**config.mk**
```make
export PLATFORM = ihp-sg13g2
export DESIGN_NAME = branch_predictor
export DESIGN_NICKNAME = d
export VERILOG_FILES = /design/src/rtl/branch_predictor.sv
export SDC_FILE = /design/constraint.sdc
export NUM_CORES = 1
export LEC_CHECK = 0
export BUFFER_PORTS_ARGS = -buffer_cell sg13g2_buf_2
export CAP_MARGIN = 20
export CORE_ASPECT_RATIO = 0.5
export CORE_MARGIN = 17
export CORE_UTILIZATION = 53
export CTS_BUF_LIST = sg13g2_buf_16
export DETAILED_ROUTE_END_ITERATION = 6
export MAX_ROUTING_LAYER = Metal4
export PLACE_DENSITY_LB_ADDON = 0.25
export REMOVE_ABC_BUFFERS = 1
export SETUP_SLACK_MARGIN = 0.15
export SYNTH_ARGS = -nofsm -noshare
export SYNTH_HDL_FRONTEND = slang
export SYNTH_SLANG_ARGS = --single-unit
```
**constraint.sdc**
```tcl
create_clock -name clk_i -period 4.9 [get_ports clk_i]
set_input_delay 0.245 -clock clk_i [delete_from_list [all_inputs] [get_ports clk_i]]
set_output_delay 0.245 -clock clk_i [all_outputs]
set_load 0.02 [all_outputs]
```
**src/rtl/branch_predictor.sv**
```systemverilog
// ID-stage branch predictor: a table of 2-bit saturating counters indexed by pc[IDX_W+1:2],
// trained from EX. Optional performance counters are enabled with `define BRANCH_PREDICTOR_PERF_EN.
module branch_predictor #(
  parameter int         IDX_W      = 4,
  parameter logic [1:0] INIT_STATE = 2'b11
) (
  input  logic        clk_i,
  input  logic        rst_i,
  input  logic        id_branch_i,
  input  logic [31:0] id_pc_i,
  input  logic [31:0] id_imm_i,
  output logic        predict_o,
  output logic [31:0] T_pc_o,
  output logic [31:0] NT_pc_o,
  input  logic        ex_branch_i,
  input  logic [31:0] ex_pc_i,
  input  logic        ex_taken_i,
  input  logic        ex_predict_i,
  input  logic [31:0] ex_T_pc_i,
  input  logic [31:0] ex_NT_pc_i,
  output logic        flush_o,
  output logic [31:0] redirect_pc_o
`ifdef BRANCH_PREDICTOR_PERF_EN
  ,
  output logic [31:0] perf_branch_o,
  output logic [31:0] perf_mispredict_o
`endif
);

  typedef enum logic [1:0] {
    SNT = 2'b00,
    WNT = 2'b01,
    WT  = 2'b10,
    ST  = 2'b11
  } ctr_e;

  localparam int ENTRIES = 2 ** IDX_W;

  ctr_e             cnt_q [ENTRIES];
  ctr_e             cnt_next;
  ctr_e             id_ctr;
  logic [IDX_W-1:0] id_idx;
  logic [IDX_W-1:0] ex_idx;
  logic             unused_ex_pc_bits;

  assign id_idx            = id_pc_i[IDX_W+1:2];
  assign ex_idx            = ex_pc_i[IDX_W+1:2];
  assign id_ctr            = cnt_q[id_idx];
  assign unused_ex_pc_bits = ^{ex_pc_i[31:IDX_W+2], ex_pc_i[1:0]};

  // Only the entry selected by the EX branch is written; ID reads see the pre-update value.
  always_ff @(posedge clk_i) begin
    if (rst_i) begin
      for (int i = 0; i < ENTRIES; i++) begin
        cnt_q[i] <= ctr_e'(INIT_STATE);
      end
    end else if (ex_branch_i) begin
      cnt_q[ex_idx] <= cnt_next;
    end
  end

  always_comb begin
    cnt_next = cnt_q[ex_idx];
    case (cnt_q[ex_idx])
      SNT:     cnt_next = ex_taken_i ? WNT : SNT;
      WNT:     cnt_next = ex_taken_i ? WT  : SNT;
      WT:      cnt_next = ex_taken_i ? ST  : WNT;
      ST:      cnt_next = ex_taken_i ? ST  : WT;
      default: cnt_next = cnt_q[ex_idx];
    endcase
  end

  always_comb begin
    predict_o     = id_branch_i & id_ctr[1];
    T_pc_o        = id_pc_i + id_imm_i;
    NT_pc_o       = id_pc_i + 32'd4;
    flush_o       = ex_branch_i & (ex_taken_i ^ ex_predict_i);
    redirect_pc_o = '0;
    if (flush_o) begin
      redirect_pc_o = ex_taken_i ? ex_T_pc_i : ex_NT_pc_i;
    end
  end

`ifdef BRANCH_PREDICTOR_PERF_EN
  always_ff @(posedge clk_i) begin
    if (rst_i) begin
      perf_branch_o     <= '0;
      perf_mispredict_o <= '0;
    end else begin
      if (ex_branch_i) perf_branch_o     <= perf_branch_o + 32'd1;
      if (flush_o)     perf_mispredict_o <= perf_mispredict_o + 32'd1;
    end
  end
`endif

endmodule
```
# [Word-level counts from Yosys, hierarchy flattened]
# Memories as Yosys holds them, arrays and structs flattened.
# Cells that the tools add are included.
[word_totals] register_bits=0 mem_bits_rw=32 out_inout_bits=98 memories=1
[classes] addsub=2 eq_ne=3 n_mux=15 n_bitwise=3 n_reduce_logical=2
[mem_list] name="cnt_q" depth=16 width=2 read_ports=2 rd_ports_with_merged_regs=0 write_ports=16 line="39" rtl="ctr_e cnt_q [ENTRIES];"
[ops] op="32-bit 2-to-1 mux" count=2
[ops] op="32-bit by 3-bit adder with 32-bit output, second input constant" count=1
[ops] op="32-bit adder" count=1
[ops] op="1-bit 2-to-1 mux" count=8
[ops] op="2-bit one-hot mux with 4 select lines" count=1
[ops] op="2-bit 2-to-1 mux" count=3
[ops] op="2-bit equality test, second input constant" count=2
[ops] op="4-bit 2-to-1 mux" count=1
[ops] op="1-bit AND" count=2
[ops] op="2-bit by 1-bit equality test with 1-bit output, second input constant" count=1
[ops] op="2-bit logical NOT" count=1
[ops] op="2-bit OR reduction" count=1
[ops] op="1-bit bitwise XOR" count=1

# [Depth between registers and ports, before layout]
# Gate-level depths: netlist (run 1).
[logic_depth] word_depth=5 mapped_depth=16

# [Worst setup path after synthesis (run 1)]
# OpenSTA, ideal clock, no wires.
[synth_timing] kind="in2out" startpoint="input port id_pc_i[4]" endpoint="output port NT_pc_o[31]" arrival_ns=2.260 required_ns=4.655 slack_ns=2.395 stages=16 cell_sequence="buf_8 > and4_2 > and3_1 > buf_2 > and4_1 > buf_2 > nand4_1 > nor2_2 > and3_2 > nand3_1 > nor2_2 > and2_2 > buf_8 > nand4_1 > or2_1 > xnor2_1"
[synth_via] elab_chain_cells=1
[synth_rtl] item="start, declared" line="10" rtl="input logic [31:0] id_pc_i,"
[synth_rtl] item="32-bit by 3-bit adder with 32-bit output" line="76" rtl="NT_pc_o = id_pc_i + 32'd4;"
[synth_rtl] item="end, declared" line="14" rtl="output logic [31:0] NT_pc_o,"
# No other way between the ends.

# [Final worst setup path (run 1)]
# Same ends and word-level chain as after synthesis.

==> results of run 1 <==
## metrics by stage
step	total power [W]	std cells	worst slack, ns
4_1_cts	0.00103	888	2.14
2_1_floorplan	0.000509	618	2.57
5_1_grt	0.00107	888	1.95
3_5_place_dp	0.000668	879	2.14
6_report	0.00103	888	2.12
3_3_place_gp	0.000662	879	2.16
## layout make-up
| cell class | instances | area, µm² |
|---|---|---|
| multi-input combinational | 537 | 5700 |
| fill | 755 | 4000 |
| clock buffer | 9 | 408 |
| tie | 32 | 232 |
| timing repair buffer | 261 | 2320 |
| sequential | 32 | 1570 |
| inverter | 17 | 92.5 |
## power by group
group	switching, W	total (W)	internal (W)
clock network	0.0000921	0.000358	0.000266
logic	0.000191	0.000342	0.000151
registers	0.00000195	0.000326	0.000324
total	0.000285	0.00103	0.000741
## cell families after synthesis
| logic type | Yosys count | share of synthesized area, % |
|---|---|---|
| AOI/OAI and AO/OA | 125 | 15.5 |
| xor gates and xnor gates | 94 | 17.3 |
| buffers and inverters | 72 | 7.86 |
| DFF | 32 | 19.8 |
| muxes | 15 | 7.23 |
| other | 1 | 0.0919 |
| and+or+nand+nor | 303 | 32.2 |
## synth_stat cells (3+ instances only)
cell type,number
sg13g2_nor2_1,110
sg13g2_xnor2_1,62
sg13g2_nand2_1,57
sg13g2_a21oi_1,56
sg13g2_o21ai_1,43
sg13g2_nor2b_1,41
sg13g2_buf_1,38
sg13g2_dfrbpq_1,32
sg13g2_xor2_1,32
sg13g2_and2_1,19
sg13g2_nand3_1,19
sg13g2_inv_1,17
sg13g2_mux4_1,15
sg13g2_a21o_1,13
sg13g2_or2_1,13
sg13g2_buf_2,8
sg13g2_a22oi_1,7
sg13g2_nand4_1,7
sg13g2_nor3_1,7
sg13g2_a221oi_1,6
sg13g2_buf_4,6
sg13g2_nand2b_1,6
sg13g2_nor4_1,6
sg13g2_or3_1,5
sg13g2_and4_1,4
sg13g2_and3_1,3
## worst min-delay path, stage by stage (launching register included)
cell and delay (ns):
sg13g2_dfrbpq_1 0.17, sg13g2_nor2_1 0.06, sg13g2_o21ai_1 0.06
## placed cells by master, fill, tap and decap left out, types with 13 or more instances in the layout
master           count
sg13g2_xnor2_1      62
sg13g2_xor2_1       32
sg13g2_or2_1        13
sg13g2_nand2_1      57
sg13g2_dfrbpq_1     32
sg13g2_a21oi_1      56
sg13g2_buf_1        26
sg13g2_a21o_1       13
sg13g2_o21ai_1      43
sg13g2_inv_1        17
sg13g2_buf_2       235
sg13g2_mux4_1       15
sg13g2_nor2_1      110
sg13g2_tiehi        32
sg13g2_nor2b_1      41
sg13g2_nand3_1      19
sg13g2_and2_1       19
## path summary, 6_finish.rpt
| check | startpoint | to | slack (ns) | depth (start not counted) |
|---|---|---|---|---|
| setup / recovery | id_pc_i[4] | NT_pc_o[31] | 2.12 | 14 |
| hold / removal | cnt_q[6][0] | cnt_q[6][0] | 0.33 | 2 |
| setup reg to reg | cnt_q[15][1] | cnt_q[5][1] | 3.39 | 8 |
| hold reg to reg | cnt_q[6][0] | cnt_q[6][0] | 0.33 | 2 |
## routing by layer
layer   global-route usage, %  part of all wire [%]  wire length (µm)  vias to the layer above
Metal1                      -                     -                 -                     2642
Metal2                   30.5                    59             12700                     2183
Metal3                   15.0                    38              8240                      129
Metal4                  0.148                   2.7               590                        0
Metal5                      -                     0                 0                        -
==> PnR_summary.wiki, run 1 <==
{| class="wikitable"
! Metric !! Value
|-
| Run status || finished, final reports clean
|-
| Worst-skew pair later-pin latency || approximately 0.16 ns
|-
| Longest individual stage delay on the worst path || around 0.25 ns
|-
| Total inserted antenna cells || 0
|-
| Total global routing track utilization || 15.2%
|-
| Detailed Place HPWL || ~18000 µm
|-
| Standard cell area after detailed placement || about 0.01 mm²
|-
| Buffers added on ports || 235
|-
| Mean Syn Cell Area || approximately 12 µm²
|-
| Final RePlAce weighted congestion || ~0.59
|-
| Setup fix buffers added after clock tree synthesis || 0
|-
| Top post-synthesis cells by area || sg13g2_dfrbpq_1 20%, sg13g2_xnor2_1 11%, sg13g2_nor2_1 10%
|-
| DRC violation count after routing || 0
|-
| Slowest cell on the critical path || sg13g2_and4_1
|-
| Initial DRC count || about 350
|-
| Post_cts resized || 0
|-
| Die ar. || 0.0249 mm²
|-
| Via count || approximately 5000
|-
| Classification of the worst setup path || input pin to output port
|-
| Number of buffers inserted during clock tree synthesis || 9
|-
| CP cell instances || buf_2 -> and4_2 -> and3_1 -> and4_1 -> nand4_1 -> nor2_2 -> and3_2 -> nand3_1 -> nor2_2 -> and2_2 -> nand4_1 -> or2_1 -> xnor2_1 -> buf_2
|-
| Wire length per cell || approximately 24 µm
|-
| Number of max-fanout violations in the final report || 0
|-
| Global-route wire length before repair || 31700 µm
|-
| RSZ-0062 raised after global routing || false
|-
| Worst setup SP type || input pin
|-
| Actual slew at the worst max-slew pin || between 0.2 and 0.3 ns
|-
| Setup violations, final || 0
|-
| Worst Hold Slack || ~0.33 ns
|-
| Flip-flop count of the largest register, all copies and words added || 32
|-
| Distinct cells, synth || 34
|-
| Max H-tree Level || 3
|-
| Largest Register || cnt_q
|-
| Top flop regs || cnt_q (32)
|-
| Total leakage power || roughly 310 nW
|-
| Post-Route Skew || about 0.0014 ns
|-
| Final min period || approximately 2.8 ns
|-
| Post-synth top area share || 19.8%
|-
| Number of iterations in the first detailed-routing pass || 4
|-
| Well tap count || 0
|-
| Hold-fix buffer count after cts || 0
|-
| WP data required || between 4 and 5 ns
|-
| Standard-cell row count || 22
|-
| Die Y || 120 µm
|-
| Area of the mapped netlist || just under 0.008 mm²
|-
| Antenna-violating nets left || 0
|-
| Width of the chip || ~210 µm
|-
| Vias per cell || around 5.6
|-
| Final count of hold timing violations || 0
|-
| Largest voltage drop on the vdd net || 1.34 mV
|-
| Setup Total Neg Slack || 0 ns
|-
| Cells after Synth || about 640
|-
| Final count of pins violating max slew || 0
|-
| Fraction of the yosys area taken by sequential cells || 19.8%
|-
| Pin count of the biggest net entering global routing || 9
|-
| Critical path peak fanout || 7
|-
| Via count of the first global-routing pass || 4768
|-
| Hold Path Class || flip-flop to flip-flop
|-
| Count of warnings emitted by yosys || 1
|-
| Fraction of final layout cells sized beyond drive strength 1 || 28.0%
|-
| Power density normalized to cell area || 99.5 mW/mm²
|-
| Leading area contributor after synthesis || sg13g2_dfrbpq_1
|-
| Clk buf depth || 2
|-
| Clock-pin slew on the worst setup and hold paths || ~0.020 ns
|-
| Layout Cell Area excl Fill || 0.0103 mm²
|-
| Worst setup EP type || output port
|-
| Final clock period utilization by the worst path || a little under three fifths
|-
| Dominant delay contributor by cell family on the critical path || simple AND/OR/NAND/NOR gates
|-
| Synthesized flop and latch total || 32
|-
| Maximum clock frequency || roughly 0.36 GHz
|-
| Clock Root Buffer || sg13g2_buf_16
|-
| Number of maximum-capacitance violations || 0
|-
| Number of ports placed on the die boundary || 264
|-
| Number of clock sinks seen by CTS || 32
|-
| TritonCTS clock tree || built
|-
| Core outline area || 0.0143 mm²
|-
| Final nets || ~1100
|-
| Detailed-route wire length || 21500 µm
|-
| Endpoint arrival time on the critical path || roughly 2.5 ns
|-
| Initial antenna violation count || 0
|-
| Initial Util || between 50% and 60%
|-
| Commonest register cell after synthesis || sg13g2_dfrbpq_1
|-
| Worst slew margin || 88.1%
|-
| Post-route core utilization || between 70% and 80%
|-
| Number of buffer and inverter instances along the worst setup path || 2
|-
| Synth-to-Final Area Change || 30.7%
|-
| Global-route congestion overflow total || 0
|}
Power figures use the tool's default switching activity.
==> inputs of run 2 (changes only) <==
CORE_UTILIZATION = 49   (was 53)
clock period = 2.9 ns   (was 4.9 ns; I/O delays follow)
==> run 2 against run 1 <==
Compared with the run above: register-to-register slack got worse by 1.8 ns; hold slack got worse by 0.082 ns; via count decreased by 0.32%; critical path depth unchanged; design area about the same; clock power increased by 68%; count of clock-buffer cells in the layout unchanged; core utilization decreased by 5.8 points; clock skew about the same; power increased by 69%; die area increased by 6.3%; final cell count decreased by 0.11%.
==> PnR_summary.wiki, run 2 (synthesis gave the netlist of run 1 again) <==
{| class="wikitable"
! Metric !! Value
|-
| Detailed-route wire length || 21200 µm (-1.3%)
|-
| TritonCTS clock tree || built
|-
| Count of non-filler cells in the finished layout || 887 (-0.11%)
|-
| Worst setup EP type || output port
|-
| Final nets || 1055 (-0.095%)
|-
| Via count || 4938 (-0.32%)
|-
| Hold Path Class || input pin to flip-flop
|-
| Leading cell type in the layout, fill and taps excluded || sg13g2_buf_2
|-
| Post-Route Skew || 0.00186 ns (+0.000469 ns)
|-
| Worst-skew pair later-pin latency || 0.16 ns (about the same)
|-
| Standard cell area after detailed placement || 0.00991 mm² (about the same)
|-
| Number of inserted filler cells in the final layout || 852 (+13%)
|-
| Die Y || 124 µm (+2.9%)
|-
| Largest Register || cnt_q
|-
| Setup fix buffers added after clock tree synthesis || 0 (unchanged)
|-
| Width of the chip || 214 µm (+3.3%)
|-
| Number of max-fanout violations in the final report || 0 (unchanged)
|-
| Reg-to-reg slack, setup || 1.56 ns (-1.83 ns)
|-
| Total global routing track utilization || 13.8% (-1.4 points)
|-
| Initial DRC count || 332 (-4.3%)
|-
| Via count of the first global-routing pass || 4786 (+0.38%)
|-
| Number of buffers inserted during clock tree synthesis || 9 (unchanged)
|-
| Largest voltage drop on the vdd net || 4.66 mV (+250%)
|-
| Total inserted antenna cells || 0 (unchanged)
|-
| Worst slew margin || 86.3% (-1.9 points)
|-
| WP data required || 2.76 ns (-1.90 ns)
|-
| Clock-pin slew on the worst setup and hold paths || 0.02 ns (about the same)
|-
| Actual slew at the worst max-slew pin || 0.345 ns (+0.0473 ns)
|-
| Wire length per cell || 23.9 µm (-1.2%)
|-
| Maximum clock frequency || 0.397 GHz
|-
| Number of clock sinks seen by CTS || 32 (unchanged)
|-
| Detailed Place HPWL || 18400 µm (-0.62%)
|-
| Number of iterations in the first detailed-routing pass || 4 (unchanged)
|-
| Worst setup SP type || input pin
|-
| Synth-to-Final Area Change || 30.6% (about the same)
|-
| Source of the worst hold timing path || rst_i
|-
| Standard-cell row count || 23 (+4.5%)
|-
| Final clock period utilization by the worst path || approximately 87%
|-
| Power density normalized to cell area || 168 mW/mm² (+69%)
|-
| Global-route wire length before repair || 31300 µm (-1.1%)
|-
| Final count of pins violating max slew || 0 (unchanged)
|-
| Final min period || between 2 and 3 ns
|-
| Well tap count || 0 (unchanged)
|-
| Global-route congestion overflow total || 0 (unchanged)
|-
| Post_cts resized || 0 (unchanged)
|-
| Setup Total Neg Slack || 0 ns (unchanged)
|-
| Buffers added on ports || 235 (unchanged)
|-
| Hold-fix buffer count after cts || 0 (unchanged)
|-
| Run status || finished, final reports clean
|-
| Instance count after placement with tap cells included || 878 (-0.11%)
|-
| Destination of the worst register-to-register timing path || cnt_q[14][1]
|-
| Initial antenna violation count || 0 (unchanged)
|-
| Final RePlAce weighted congestion || 0.590 (-0.67%)
|-
| Clk buf depth || 2 (unchanged)
|-
| Number of maximum-capacitance violations || 0 (unchanged)
|-
| Core outline area || 0.0156 mm² (+8.6%)
|-
| DRC violation count after routing || 0 (unchanged)
|-
| Clock Root Buffer || sg13g2_buf_16
|-
| Vias per cell || 5.57 (-0.21%)
|-
| Setup violations, final || 0 (unchanged)
|-
| Max H-tree Level || 3 (unchanged)
|-
| Endpoint arrival time on the critical path || 2.38 ns (-0.15 ns)
|-
| Critical path peak fanout || 7 (unchanged)
|-
| Number of ports placed on the die boundary || 264 (unchanged)
|-
| Pin count of the biggest net entering global routing || 9 (unchanged)
|-
| Classification of the worst setup path || input pin to output port
|-
| Layout Cell Area excl Fill || 0.0103 mm² (about the same)
|-
| Launch point of the worst reg-to-reg path || cnt_q[11][1]
|-
| Worst hold endpoint || cnt_q[1][0]
|-
| Total leakage power || 387 nW (+25%)
|-
| Antenna-violating nets left || 0 (unchanged)
|-
| Flip-flop count of the largest register, all copies and words added || 32 (unchanged)
|-
| Top flop regs || cnt_q (32)
|-
| Fraction of final layout cells sized beyond drive strength 1 || 28.1% (+0.032 points)
|-
| Commonest cells after routing, fill and taps aside || 235 x sg13g2_buf_2, 110 x sg13g2_nor2_1, 62 x sg13g2_xnor2_1, 57 x sg13g2_nand2_1, 56 x sg13g2_a21oi_1
|-
| Die ar. || 0.0264 mm² (+6.3%)
|-
| Worst r2r path cells || 7 (-1)
|-
| Final count of hold timing violations || 0 (unchanged)
|-
| Initial Util || 50.8% (-4.4 points)
|-
| RSZ-0062 raised after global routing || false
|-
| Hold Crit Depth || 3 (+1)
|}
-- run 2: changes by cell type in the layout (fill, tap and decap cells not counted), sizes merged --
cell	delta
buf	-1
-- run 2: worst max-delay path, stage by stage --
cell and delay [ns]:
sg13g2_buf_2 0.11, sg13g2_and4_2 0.22, sg13g2_and3_1 0.18, sg13g2_and4_1 0.25
sg13g2_nand4_1 0.24, sg13g2_nor2_2 0.14, sg13g2_and3_2 0.19, sg13g2_nand3_1 0.15
sg13g2_nor2_2 0.09, sg13g2_and2_2 0.14, sg13g2_nand4_1 0.16, sg13g2_or2_1 0.14
sg13g2_xnor2_1 0.09, sg13g2_buf_2 0.11
-- run 2: final cells by class --
type / instances / area (µm²) / area share (%)
Sequential cell: 32 / 1570 / 15.2
Multi-Input combinational cell: 537 / 5700 / 55.3
Timing Repair Buffer: 260 / 2310 / 22.4
Clock buffer: 9 / 408 / 3.96
Inverter: 17 / 92.5 / 0.897
Tie cell: 32 / 232 / 2.25
-- run 2: per-stage QoR --
step / utilization, % / total power, W / hold slack [ns] / setup WS [ns]
2_1_floorplan: - / 0.000860 / 0.271 / 0.773
3_3_place_gp: 63.7 / 0.00112 / 0.323 / 0.417
3_5_place_dp: 63.7 / 0.00113 / 0.325 / 0.380
4_1_cts: 66.3 / 0.00173 / 0.243 / 0.374
5_1_grt: 66.3 / 0.00180 / 0.268 / 0.203
6_report: 66.3 / 0.00173 / 0.251 / 0.380
-- run 2: worst max-delay path by stage --
stage               cells past startpoint       start  slack (ns)           to
detailed placement                     14  id_pc_i[4]        0.38  NT_pc_o[31]
CTS                                    14  id_pc_i[4]        0.37  NT_pc_o[31]
global route                           14  id_pc_i[4]        0.20  NT_pc_o[31]
finish                                 14  id_pc_i[4]        0.38  NT_pc_o[31]
floorplan                              12  id_pc_i[5]        0.77  NT_pc_o[31]
global placement                       14  id_pc_i[4]        0.42  NT_pc_o[31]
-- run 2: metal layers --
metal / vias up / GRT usage [%] / wire length, µm
Metal1: 2632 / - / -
Metal2: 2237 / 27.0 / 12700
Metal3: 69 / 14.2 / 8220
Metal4: 0 / 0 / 304
Metal5: - / - / 0
-- run 2: report_power, final --
group / total (W) / switching (W) / internal, W
sequential: 0.000552 / 0.00000342 / 0.000548
combinational: 0.000578 / 0.000322 / 0.000255
clock: 0.000601 / 0.000152 / 0.000449
total: 0.00173 / 0.000478 / 0.00125
